<file path="src/rtl/door_operator.sv">
// door_operator -- elevator car door controller.
//
// Moore FSM (CLOSED, OPENING, OPEN_DWELL, CLOSING, FAULT). The motor commands,
// the move interlock and the fault flag are all decoded from the state register.
//
// Ports:
//   clk               rising-edge clock
//   reset             asynchronous, active-high; forces CLOSED, counters 0
//   door_open_req     open command from the elevator controller
//   motor_active      car is moving (motor_up | motor_down)
//   emergency         emergency indication; holds the door open
//   open_limit        door fully-open switch
//   closed_limit      door fully-closed switch
//   obstruction       light curtain broken
//   door_motor_open   drive the door toward open   (state == OPENING)
//   door_motor_close  drive the door toward closed (state == CLOSING)
//   door_closed_ok    car may move                 (state == CLOSED)
//   door_fault        fault latched                (state == FAULT)
//   state             3-bit state encoding for debug
//
// Timing: OPEN_DWELL lasts exactly DWELL_CYCLES cycles once the hold inputs
// drop, and OPENING/CLOSING fault after exactly TRAVEL_TIMEOUT cycles. Both
// counters therefore take their decision from the value the counter will hold
// after the current cycle is counted (dwell_dec / travel_inc).
module door_operator #(
    parameter int DWELL_CYCLES   = 16,
    parameter int TRAVEL_TIMEOUT = 64,
    parameter int REOPEN_LIMIT   = 3
) (
    input  logic       clk,
    input  logic       reset,
    input  logic       door_open_req,
    input  logic       motor_active,
    input  logic       emergency,
    input  logic       open_limit,
    input  logic       closed_limit,
    input  logic       obstruction,
    output logic       door_motor_open,
    output logic       door_motor_close,
    output logic       door_closed_ok,
    output logic       door_fault,
    output logic [2:0] state
);

    localparam logic [2:0] S_CLOSED     = 3'd0;
    localparam logic [2:0] S_OPENING    = 3'd1;
    localparam logic [2:0] S_OPEN_DWELL = 3'd2;
    localparam logic [2:0] S_CLOSING    = 3'd3;
    localparam logic [2:0] S_FAULT      = 3'd4;

    // Counter widths, kept at least 1 bit so degenerate parameters still build.
    localparam int DW_RAW = $clog2(DWELL_CYCLES + 1);
    localparam int TW_RAW = $clog2(TRAVEL_TIMEOUT + 1);
    localparam int RW_RAW = $clog2(REOPEN_LIMIT + 1);
    localparam int DW = (DW_RAW > 0) ? DW_RAW : 1;
    localparam int TW = (TW_RAW > 0) ? TW_RAW : 1;
    localparam int RW = (RW_RAW > 0) ? RW_RAW : 1;

    localparam logic [DW-1:0] DWELL_LD   = DW'(DWELL_CYCLES);
    localparam logic [DW-1:0] DWELL_ONE  = DW'(1);
    localparam logic [TW-1:0] TRAVEL_MAX = TW'(TRAVEL_TIMEOUT);
    localparam logic [TW-1:0] TRAVEL_ONE = TW'(1);
    localparam logic [RW-1:0] REOPEN_MAX = RW'(REOPEN_LIMIT);
    localparam logic [RW-1:0] REOPEN_ONE = RW'(1);

    logic [2:0]    state_q, state_d;
    logic [DW-1:0] dwell_q, dwell_d, dwell_dec;
    logic [TW-1:0] travel_q, travel_d, travel_inc;
    logic [RW-1:0] reopen_q, reopen_d, reopen_inc;
    logic          travel_hit;
    logic          dwell_hold;

    always_comb begin
        // Saturating arithmetic: no counter is ever allowed to wrap.
        dwell_dec  = (dwell_q == '0) ? '0 : dwell_q - DWELL_ONE;
        travel_inc = (travel_q == TRAVEL_MAX) ? TRAVEL_MAX : travel_q + TRAVEL_ONE;
        reopen_inc = (reopen_q == REOPEN_MAX) ? REOPEN_MAX : reopen_q + REOPEN_ONE;
        travel_hit = (travel_inc == TRAVEL_MAX);
        dwell_hold = door_open_req | emergency | obstruction;

        state_d  = state_q;
        reopen_d = reopen_q;

        if (state_q != S_FAULT && open_limit && closed_limit) begin
            // Both limit switches at once means a broken sensor.
            state_d = S_FAULT;
        end else if (state_q != S_FAULT && state_q != S_CLOSED &&
                     door_open_req && motor_active) begin
            // Controller asking for an open while the car moves and the door
            // is not shut: interlock violation.
            state_d = S_FAULT;
        end else begin
            case (state_q)
                S_CLOSED: begin
                    if (door_open_req && !motor_active)
                        state_d = S_OPENING;
                    else if (!closed_limit && !door_open_req)
                        state_d = S_CLOSING;   // door drifted open: re-close
                end
                S_OPENING: begin
                    if (open_limit)
                        state_d = S_OPEN_DWELL;
                    else if (travel_hit)
                        state_d = S_FAULT;
                end
                S_OPEN_DWELL: begin
                    if (!dwell_hold && dwell_dec == '0)
                        state_d = S_CLOSING;
                end
                S_CLOSING: begin
                    if (closed_limit) begin
                        state_d  = S_CLOSED;
                        reopen_d = '0;
                    end else if (obstruction) begin
                        reopen_d = reopen_inc;
                        state_d  = (reopen_inc == REOPEN_MAX) ? S_FAULT : S_OPENING;
                    end else if (door_open_req || emergency) begin
                        state_d = S_OPENING;
                    end else if (travel_hit) begin
                        state_d = S_FAULT;
                    end
                end
                S_FAULT: state_d = S_FAULT;
                default: state_d = S_FAULT;   // illegal encoding
            endcase
        end

        // Travel counter restarts on every state change, so it is zero on
        // the first cycle of OPENING or CLOSING.
        if (state_d != state_q)
            travel_d = '0;
        else if (state_q == S_OPENING || state_q == S_CLOSING)
            travel_d = travel_inc;
        else
            travel_d = travel_q;

        if (state_d == S_OPEN_DWELL && state_q != S_OPEN_DWELL)
            dwell_d = DWELL_LD;
        else if (state_q == S_OPEN_DWELL)
            dwell_d = dwell_hold ? DWELL_LD : dwell_dec;
        else
            dwell_d = dwell_q;
    end

    always_ff @(posedge clk or posedge reset) begin
        if (reset) begin
            state_q  <= S_CLOSED;
            dwell_q  <= '0;
            travel_q <= '0;
            reopen_q <= '0;
        end else begin
            state_q  <= state_d;
            dwell_q  <= dwell_d;
            travel_q <= travel_d;
            reopen_q <= reopen_d;
        end
    end

    assign door_motor_open  = (state_q == S_OPENING);
    assign door_motor_close = (state_q == S_CLOSING);
    assign door_closed_ok   = (state_q == S_CLOSED);
    assign door_fault       = (state_q == S_FAULT);
    assign state            = state_q;

endmodule

</file>
<file path="config.mk">
export PLATFORM = ihp-sg13g2
export DESIGN_NAME = door_operator
export DESIGN_NICKNAME = d
export VERILOG_FILES = /design/src/rtl/door_operator.sv
export SDC_FILE = /design/constraint.sdc
export NUM_CORES = 1
export LEC_CHECK = 0
export BUFFER_PORTS_ARGS = -buffer_cell sg13g2_buf_2
export CORE_UTILIZATION = 50
export CTS_CLUSTER_SIZE = 7
export DETAILED_ROUTE_END_ITERATION = 10
export PLACE_DENSITY = 0.75
export SYNTH_ARGS = -nofsm -noshare
export SYNTH_HDL_FRONTEND = slang
export SYNTH_SLANG_ARGS = --single-unit
</file>
<file path="constraint.sdc">
create_clock -name clk -period 1.3 [get_ports clk]
set_clock_uncertainty 0.1 [all_clocks]
set_input_delay 0.065 -clock clk [delete_from_list [all_inputs] [get_ports clk]]
set_output_delay 0.065 -clock clk [all_outputs]
set_load 0.03 [all_outputs]
</file>
==> results.json, run 1 <==
{
  "worst_slew_pin_slew_ns": 0.2363,
  "yosysTopAreaCell": "dfrbpq_1",
  "fmax_mhz": 757.3,
  "rsz0062_at_grt": "true",
  "layout_setup_ws_ns": -0.02045,
  "ys.flop_type": "dfrbpq_1",
  "max-clock-path-buffers": 2,
  "power.share.clock_pct": 17.6,
  "clk_latency_ns": 0.20,
  "layout_common_cells": "buf_1, buf_2, dfrbpq_1, inv_1, a21oi_1",
  "fill_cells": 183,
  "grt_usage_pct": 6.975,
  "drv_slew": 0,
  "peakVddDrop_mv": 2.957,
  "ff_latch_area_um2": 840.1,
  "io_pins": 15,
  "critical-path-max-stage-delay_ns": 0.21,
  "dr.pass1.iters": 4,
  "power_frac_seq_pct": 62.4,
  "grt_antenna_before_repair": 0,
  "stdcell_area_um2": 2716,
  "via_per_inst": 6.161,
  "die_area_um2": 9679,
  "switchingPower_uw": 276.3,
  "setup_violations": 8,
  "fin_setup_tns_ns": -0.07699,
  "arrival_ns": 1.30,
  "hold_viol": 0,
  "start_util_pct": 52.81,
  "p_int_uw": 912.2,
  "crit_path_cell_trace": "buf_1, nor2b_2, nand3_1, nand3b_1, a21o_1, inv_2, a22oi_1, a21o_1",
  "layout_commonest_cell": "buf_1",
  "drv_fanout": 0,
  "drtAntennaViolNets": 0,
  "slew-limit-headroom_pct": 90.57,
  "leakage_uw": 0.08388,
  "crit_family": "compound AO/OA/AOI/OAI gates",
  "avgSynthCellArea_um2": 14.45,
  "p_total_uw": 1189,
  "setup.worst_path.class": "reg -> reg",
  "start_kind": "flip-flop",
  "drt_iter0_markers": 103,
  "die_h_um": 98.38,
  "syn_to_final_growth_pct": 35.23,
  "gp_congestion": 0.4646,
  "n_tap_cell": 0,
  "grt_pass1_vias": 1279,
  "dr_total_vias": 1337,
  "multiInputGateArea_um2": 1161,
  "path_clk_slew_ns": 0.05,
  "design.core.area_um2": 3803,
  "syn_nets": 147,
  "routedWlPerCell_um": 20.21,
  "portBuffers": 14,
  "fin_nets": 224,
  "pwr-share-comb_pct": 20.0,
  "dp_hpwl_um": 3330,
  "synth_warnings": 1,
  "drcViolationCount": 0,
  "placedInstanceArea_um2": 2448,
  "gr-total-overflow": 0,
  "root_buffer": "buf_2",
  "synth_seq_cells": 17,
  "netlist_area_um2": 2009,
  "wl_um": 4385,
  "p_sw_share_pct": 23.25,
  "synthDistinctLibCells": 26,
  "crit_path_top_delay_cell": "dfrbpq_2",
  "antenna_cells": 0,
  "violations": "setup timing",
  "required_ns": 1.28,
  "rows": 16,
  "netlist_instances": 139,
  "status": "finished, violations left",
  "cts_max_level": 2,
  "grt_pass1_wl_um": 7300,
  "cp-end-kind": "flip-flop",
  "ys_top_cells_by_area": "dfrbpq_1, a21oi_1, nor3_1",
  "die_x_um": 98.38,
  "drive_above_1_share_pct": 20.74,
  "period_needed_ns": 1.320,
  "cpMostUsedCell": "a21o_1",
  "finalCritPeriodShare_pct": 101.6,
  "seq_area_frac_synth_pct": 41.47,
  "cts-buffers-inserted": 5,
  "yosysTopAreaCellShare_pct": 41.47,
  "cts_tree": "built",
  "hold_class": "in -> async",
  "cts_sinks": 17,
  "crit_fanout": 4,
  "power_density_nw_per_um2": 437.6,
  "grt_max_degree": 9,
  "drv_cap": 0,
  "worst-path-buf-inv": 2
}
## final timing paths
kind                                               from                      end  slack (ns)  cells after the start
min in group clk                           closed_limit  reopen_q[0]$_DFFE_PP0P_        0.04                      3
worst min-delay path                              reset       state[0]$_DFF_PP0_        0.02                      2
worst max-delay path                 state[2]$_DFF_PP0_   dwell_q[2]$_DFFE_PP0P_       -0.02                      8
worst max register to register       state[2]$_DFF_PP0_   dwell_q[2]$_DFFE_PP0P_       -0.02                      8
max in group asynchronous                         reset  travel_q[0]$_DFFE_PP0P_        0.78                      3
worst min register to register  reopen_q[0]$_DFFE_PP0P_  reopen_q[0]$_DFFE_PP0P_        0.21                      2
## per-layer routing
layer | vias to the layer above | share of wire (%) | track usage (%) | routed length (um)
Metal5 | - | 0 | 0 | 0
Metal4 | 0 | 5.3 | 0 | 232
Metal1 | 666 | - | - | -
Metal3 | 53 | 42 | 9.819 | 1858
Metal2 | 618 | 52 | 19.35 | 2294
## repair_timing
item	CTS	global route
hold buffers	1	0
gates resized for setup	5	11
setup buffers	3	13
pin swaps	5	10
hold endpoints to repair	1	0
setup endpoints to repair	12	13
gates cloned	0	0
## cells by family (layout without fill, tap and decap cells)
| group | Yosys count | in the layout | synth area share, % |
|---|---|---|---|
| xor gates and xnor gates | 7 | 7 | 5.059 |
| and+or+nand+nor | 74 | 74 | 34.42 |
| buffers and inverters | 11 | 89 | 3.975 |
| DFF | 17 | 17 | 41.47 |
| AOI/OAI and AO/OA | 30 | 30 | 15.08 |
## registers in the layout, summed over array words and instances (netlist names)
name and count:
state 3, travel_q 7, reopen_q 2, dwell_q 5
## synthesized netlist by cell type, types with 2 or more instances
| cell type | number |
|---|---|
| a21o_1 | 5 |
| a21oi_1 | 12 |
| a22oi_1 | 4 |
| and2_1 | 3 |
| dfrbpq_1 | 17 |
| inv_1 | 9 |
| nand2_1 | 9 |
| nand2b_1 | 4 |
| nand3_1 | 8 |
| nand3b_1 | 4 |
| nand4_1 | 6 |
| nor2_1 | 13 |
| nor3_1 | 12 |
| o21ai_1 | 8 |
| or2_1 | 4 |
| or2_2 | 2 |
| or3_1 | 4 |
| or4_1 | 2 |
| xnor2_1 | 2 |
| xor2_1 | 5 |
## power by group through the flow
stage / registers, uW / clock network (uW) / logic, uW
final: 742 / 209 / 237
after global routing: 743 / 236 / 261
after CTS: 741 / 211 / 227
after detailed placement: 752 / 0 / 219
after global placement: 752 / 0 / 214
after floorplan: 765 / 0 / 112
## per-stage QoR
step | hold WS, ns | cells | worst slack [ns] | util [%]
after floorplan | 0.04392 | 139 | -0.09690 | -
after CTS | 0.01091 | 204 | -0.01407 | 67.80
after global routing | 0.005588 | 217 | -0.1338 | 71.42
final | 0.01514 | 217 | -0.02045 | 71.42
after global placement | 0.1670 | 192 | 0.02618 | 64.36
after detailed placement | 0.1731 | 192 | -0.05070 | 64.36
## area by class of cell
cell class | count | area share (%)
clock buffers | 5 | 1.670
clock inverters | 3 | 0.6012
inverters | 9 | 1.870
multi-input cells | 111 | 42.75
flip-flops and latches | 17 | 30.93
repair buffers | 72 | 22.18
Power figures use the tool's default switching activity.
==> run 2, diff against run 1 <==
ABC_AREA = 1   (was unset)
CTS_CLUSTER_DIAMETER = 200   (was unset)
PLACE_DENSITY = 0.74   (was 0.75)
==> results.json, run 2 <==
{
  "cp-end-kind": "flip-flop",
  "worst-path-buf-inv": 2,
  "finalCritPeriodShare_pct": 121.6,
  "cts_tree": "built",
  "dp_slack_ns": -0.3443,
  "seq_area_frac_synth_pct": 37.44,
  "fin_util_pct": 70.12,
  "yosysTopAreaCellShare_pct": 37.44,
  "grt_usage_pct": 6.645,
  "crit_fanout": 7,
  "die_x_um": 101.7,
  "drive_above_1_share_pct": 26.14,
  "fin_nets": 271,
  "path_clk_slew_ns": 0.05,
  "die_area_um2": 10340,
  "gp_congestion": 0.4758,
  "grt_antenna_before_repair": 0,
  "grt_max_degree": 9,
  "worst_slew_pin_slew_ns": 0.2314,
  "period_needed_ns": 1.581,
  "synthTopCellsByCount": "nand2_1, inv_1, nor2_1",
  "cpMostUsedCell": "nand2_2",
  "drt_iter0_markers": 41,
  "synth_compound_area_share_pct": 11.01,
  "route.metal4.wl_um": 93,
  "syn_nets": 186,
  "drv_fanout": 0,
  "rows": 17,
  "required_ns": 1.26,
  "start_util_pct": 52.26,
  "synth_mux_area_share_pct": 0.8157,
  "io_pins": 15,
  "drcViolationCount": 0,
  "gr-total-overflow": 0,
  "n_tap_cell": 0,
  "hold_viol": 0,
  "synth-xor-area-share_pct": 5.220,
  "drtAntennaViolNets": 0,
  "drv_slew": 0,
  "layout_common_cells": "buf_1, inv_1, buf_2, nand2_2, nor2_1",
  "grt_pass1_wl_um": 7833,
  "ys_top_cells_by_area": "dfrbpq_1, nand2_1, nor2_1",
  "arrival_ns": 1.54,
  "largest_reg_flops": 7,
  "netlist_area_um2": 2224,
  "drt-metal2-wl_um": 2889,
  "drv_cap": 0,
  "cts-buffers-inserted": 5,
  "syn_to_final_growth_pct": 34.18,
  "grt_pass1_vias": 1407,
  "power_density_nw_per_um2": 512.0,
  "synth_most_common_cell": "nand2_1",
  "peakVddDrop_mv": 5.344,
  "antenna_cells": 0,
  "die_h_um": 101.7,
  "rsz0062_at_grt": "true",
  "crit_path_cell_trace": "buf_2, xnor2_1, buf_1, nand2_1, nor2_1, nand2_1, nor2_2, nand2_2, nand2_1, nand2_2, nand2_2, nand2_2, nand2_2, nand2_2, nand2_2, nand2_2, nor2b_1",
  "crit_family": "simple AND/OR/NAND/NOR gates",
  "slew-limit-headroom_pct": 90.77,
  "regMostFlops": "travel_q",
  "setup.worst_path.class": "reg -> reg",
  "ys.flop_type": "dfrbpq_1",
  "via_per_inst": 5.159,
  "r2r.worst_path.cells": 17,
  "cts_max_level": 2,
  "synthDistinctLibCells": 26,
  "portBuffers": 14,
  "status": "finished, violations left",
  "dp_hpwl_um": 3541,
  "design.core.area_um2": 4257,
  "clk_latency_ns": 0.20,
  "synth_warnings": 1,
  "synth_comb_area_leader": "simple AND/OR/NAND/NOR gates",
  "setup_violations": 15,
  "avgSynthCellArea_um2": 12.50,
  "max-clock-path-buffers": 2,
  "stdcell_area_um2": 2985,
  "synth-simple-area-share_pct": 37.60,
  "dr_total_vias": 1362,
  "p_total_uw": 1528,
  "synth_seq_cells": 17,
  "fin_setup_tns_ns": -3.090,
  "start_kind": "flip-flop",
  "placedInstanceArea_um2": 2778,
  "dr.pass1.iters": 4,
  "violations": "setup timing",
  "netlist_instances": 178,
  "critical-path-max-stage-delay_ns": 0.22,
  "fmax_mhz": 632.7,
  "layout_commonest_cell": "buf_1",
  "root_buffer": "buf_2",
  "wl_um": 4553,
  "hold_class": "in -> async",
  "yosysTopAreaCell": "dfrbpq_1",
  "cts_sinks": 17,
  "layout_setup_ws_ns": -0.2805,
  "routedWlPerCell_um": 17.25,
  "cp.depth": 17,
  "crit_path_top_delay_cell": "dfrbpq_2",
  "leakage_uw": 0.09458,
  "metal3_length_um": 1569
}
==> run 2: cell count changes in the layout (fill, tap and decap cells not counted), sizes merged, moves of 3 or more <==
cell,delta
nor2b,+8
inv,+18
nand3b,-4
buf,+7
nand3,+3
nor3,-6
nand2,+29
xnor2,+5
or3,-4
nand4,-5
or2,-6
xor2,-4
a21o,-4
nor2,+14
==> run 2: final timing paths <==
kind / from / to / slack [ns]
setup / recovery: travel_q[0]$_DFFE_PP0P_ / travel_q[5]$_DFFE_PP0P_ / -0.28
hold / removal: reset / travel_q[1]$_DFFE_PP0P_ / 0.03
setup reg to reg: travel_q[0]$_DFFE_PP0P_ / travel_q[5]$_DFFE_PP0P_ / -0.28
hold reg to reg: reopen_q[0]$_DFFE_PP0P_ / reopen_q[1]$_DFFE_PP0P_ / 0.22
max in group asynchronous: reset / dwell_q[1]$_DFFE_PP0P_ / 0.78
min in group clk: closed_limit / reopen_q[1]$_DFFE_PP0P_ / 0.10
==> run 2: per-stage QoR <==
stage / std cells / hold slack [ns]
floorplan: 178 / 0.04425
global placement: 246 / 0.1313
detailed placement: 246 / 0.1390
CTS: 263 / 0.01796
global route: 264 / 0.01090
finish: 264 / 0.02654
==> run 2: where the power goes <==
| part | switching (uW) | internal [uW] |
|---|---|---|
| clock | 127 | 83.5 |
| sequential | 34.5 | 783 |
| combinational | 290 | 211 |
==> run 2: repair_timing <==
| item | 4_1_cts | 5_1_grt |
|---|---|---|
| setup endpoints to repair | 15 | 17 |
| setup buffers | 13 | 1 |
| hold buffers | 1 | 0 |
| resized for setup | 8 | 10 |
| pin swaps | 10 | 9 |
| gates cloned | 0 | 0 |
| endpoints found under the hold margin | 2 | 0 |
==> run 2: metal layers <==
metal / share of wire [%] / global-route usage [%] / up-vias
Metal3: 34 / 8.603 / 29
Metal2: 63 / 19.40 / 589
Metal1: - / - / 744
Metal4: 2.0 / 0.1409 / 0
Metal5: 0 / 0 / -
==> run 2: final cells by class <==
type	instances	area [um2]
fillers	226	1272
inverters	27	172.4
clock inverters	3	16.33
multi-input cells	133	1292
clock buffers	5	45.36
repair buffers	79	615.1
flip-flops and latches	17	843.7
==> run 2: cells by family (layout without fill, tap and decap cells) <==
| logic type | Yosys count | after routing |
|---|---|---|
| buffers and inverters | 28 | 114 |
| XOR/XNOR | 8 | 8 |
| AND/OR/NAND/NOR | 99 | 99 |
| multiplexers | 1 | 1 |
| flip-flops | 17 | 17 |
| AO/OA/AOI/OAI | 25 | 25 |
==> run 3, diff against run 2 <==
CTS_BUF_LIST = sg13g2_buf_4 sg13g2_buf_8 sg13g2_buf_16   (was unset)
==> results.json, run 3 (same netlist as run 2, synthesis figures left out) <==
{
  "fmax_mhz": 637.5,
  "start_kind": "flip-flop",
  "cpMostUsedCell": "nand2_2",
  "wl_um": 4579,
  "crit_family": "simple AND/OR/NAND/NOR gates",
  "cp.depth": 14,
  "hold_class": "in -> reg",
  "dr_total_vias": 1361,
  "slew-limit-headroom_pct": 90.74,
  "io_pins": 15,
  "drt-metal2-wl_um": 2850,
  "power_density_nw_per_um2": 529.5,
  "grt_antenna_before_repair": 0,
  "drtAntennaViolNets": 0,
  "grt_pass1_wl_um": 7869,
  "setup_violations": 15,
  "required_ns": 1.25,
  "grt_usage_pct": 6.625,
  "cts-buffers-inserted": 5,
  "max-clock-path-buffers": 2,
  "cts_max_level": 2,
  "violations": "setup timing",
  "antenna_cells": 0,
  "crit_path_cell_trace": "nand2_2, nor3_2, nand4_1, nand2_2, nor2b_2, nand2_2, nand2_1, nand2_1, nand2_2, nand2_2, nand3_1, nand2_2, nand2_2, nor2b_1",
  "fill_cells": 231,
  "regMostFlops": "travel_q",
  "period_needed_ns": 1.569,
  "peakVddDrop_mv": 3.025,
  "setup.worst_path.class": "reg -> reg",
  "portBuffers": 14,
  "metal3_length_um": 1574,
  "largest_reg_flops": 7,
  "crit_fanout": 7,
  "arrival_ns": 1.52,
  "drive_above_1_share_pct": 26.52,
  "worst-path-buf-inv": 0,
  "cp-end-kind": "flip-flop",
  "fin_nets": 271,
  "layout_commonest_cell": "buf_1",
  "die_area_um2": 10340,
  "start_util_pct": 52.26,
  "route.metal4.wl_um": 153,
  "status": "finished, violations left",
  "dr.pass1.iters": 4,
  "worstHoldPathCells": 3,
  "drv_cap": 0,
  "grt_max_degree": 9,
  "dp_slack_ns": -0.3443,
  "path_clk_slew_ns": 0.05,
  "gp_congestion": 0.4758,
  "multiInputGateArea_um2": 1295,
  "die_h_um": 101.7,
  "n_tap_cell": 0,
  "worst_slew_pin_slew_ns": 0.2321,
  "drv_slew": 0,
  "p_total_uw": 1604,
  "critical-path-max-stage-delay_ns": 0.22,
  "die_x_um": 101.7,
  "hold_viol": 0,
  "via_per_inst": 5.155,
  "rows": 17,
  "drcViolationCount": 0,
  "cts_tree": "built",
  "r2r.worst_path.cells": 14,
  "drt_iter0_markers": 69,
  "grt_pass1_vias": 1418,
  "drv_fanout": 0,
  "design.core.area_um2": 4257,
  "crit_path_top_delay_cell": "dfrbpq_2",
  "leakage_uw": 0.09184,
  "syn_to_final_growth_pct": 36.22,
  "dp_hpwl_um": 3541,
  "rsz0062_at_grt": "true",
  "routedWlPerCell_um": 17.34,
  "ff_latch_area_um2": 843.7,
  "gr-total-overflow": 0,
  "cts_sinks": 17,
  "finalCritPeriodShare_pct": 120.7,
  "clk_latency_ns": 0.19,
  "layout_common_cells": "buf_1, inv_1, nand2_2, nor2_1, nand2_1",
  "layout_setup_ws_ns": -0.2687,
  "root_buffer": "buf_4"
}
==> run 3: area by class of cell <==
| type | instances | area share (%) |
|---|---|---|
| clock buffers | 5 | 2.395 |
| flip-flops and latches | 17 | 27.84 |
| repair buffers | 79 | 20.78 |
| clock inverters | 3 | 0.5389 |
| multi-input cells | 133 | 42.75 |
| inverters | 27 | 5.689 |
==> run 3: worst paths after layout <==
check                                   startpoint                 endpoint  slack (ns)
setup / recovery           travel_q[1]$_DFFE_PP0P_  travel_q[5]$_DFFE_PP0P_       -0.27
hold / removal                        closed_limit  reopen_q[0]$_DFFE_PP0P_        0.01
setup reg to reg           travel_q[1]$_DFFE_PP0P_  travel_q[5]$_DFFE_PP0P_       -0.27
hold reg to reg            reopen_q[0]$_DFFE_PP0P_  reopen_q[1]$_DFFE_PP0P_        0.22
max in group asynchronous                    reset   dwell_q[3]$_DFFE_PP0P_        0.77
min in group asynchronous                    reset  travel_q[1]$_DFFE_PP0P_        0.03
==> run 3: layer usage <==
layer / track usage (%) / share of wire, % / up-vias
Metal1: - / - / 747
Metal2: 19.12 / 62 / 583
Metal3: 8.741 / 34 / 31
Metal4: 0.1409 / 3.3 / 0
Metal5: 0 / 0 / -
==> run 3: worst register-to-register path, delay by kind of cell, from the launching register on <==
family / cells / stage delay (ns)
flip-flops: 1 / 0.22
AND/OR/NAND/NOR: 14 / 1.13
==> run 3: timing repair <==
item                                   4_1_cts  5_1_grt
gates cloned                                 0        0
endpoints found under the hold margin        1        0
setup endpoints to repair                   15       17
hold buffers                                 1        0
setup buffers                               14        0
gates resized for setup                      8       12
pin swaps                                   10       10
==> run 3: power breakdown <==
group          switching (uW)  internal (uW)
combinational             288            216
sequential               35.1            787
clock                     131            148
==> run 3: metrics by stage <==
step                      hold slack, ns  cells  util, %  instance area [um2]  TNS, ns
final                            0.01189    264    71.19                 3030   -2.958
after global routing            0.004578    264    71.19                 3030   -5.325
after CTS                       0.007453    264    69.86                 2974   -3.088
after detailed placement          0.1390    246    65.26                 2778   -3.868
after global placement            0.1313    246    65.26                 2778   -2.965
after floorplan                  0.04425    178        -                 2255   -1.723
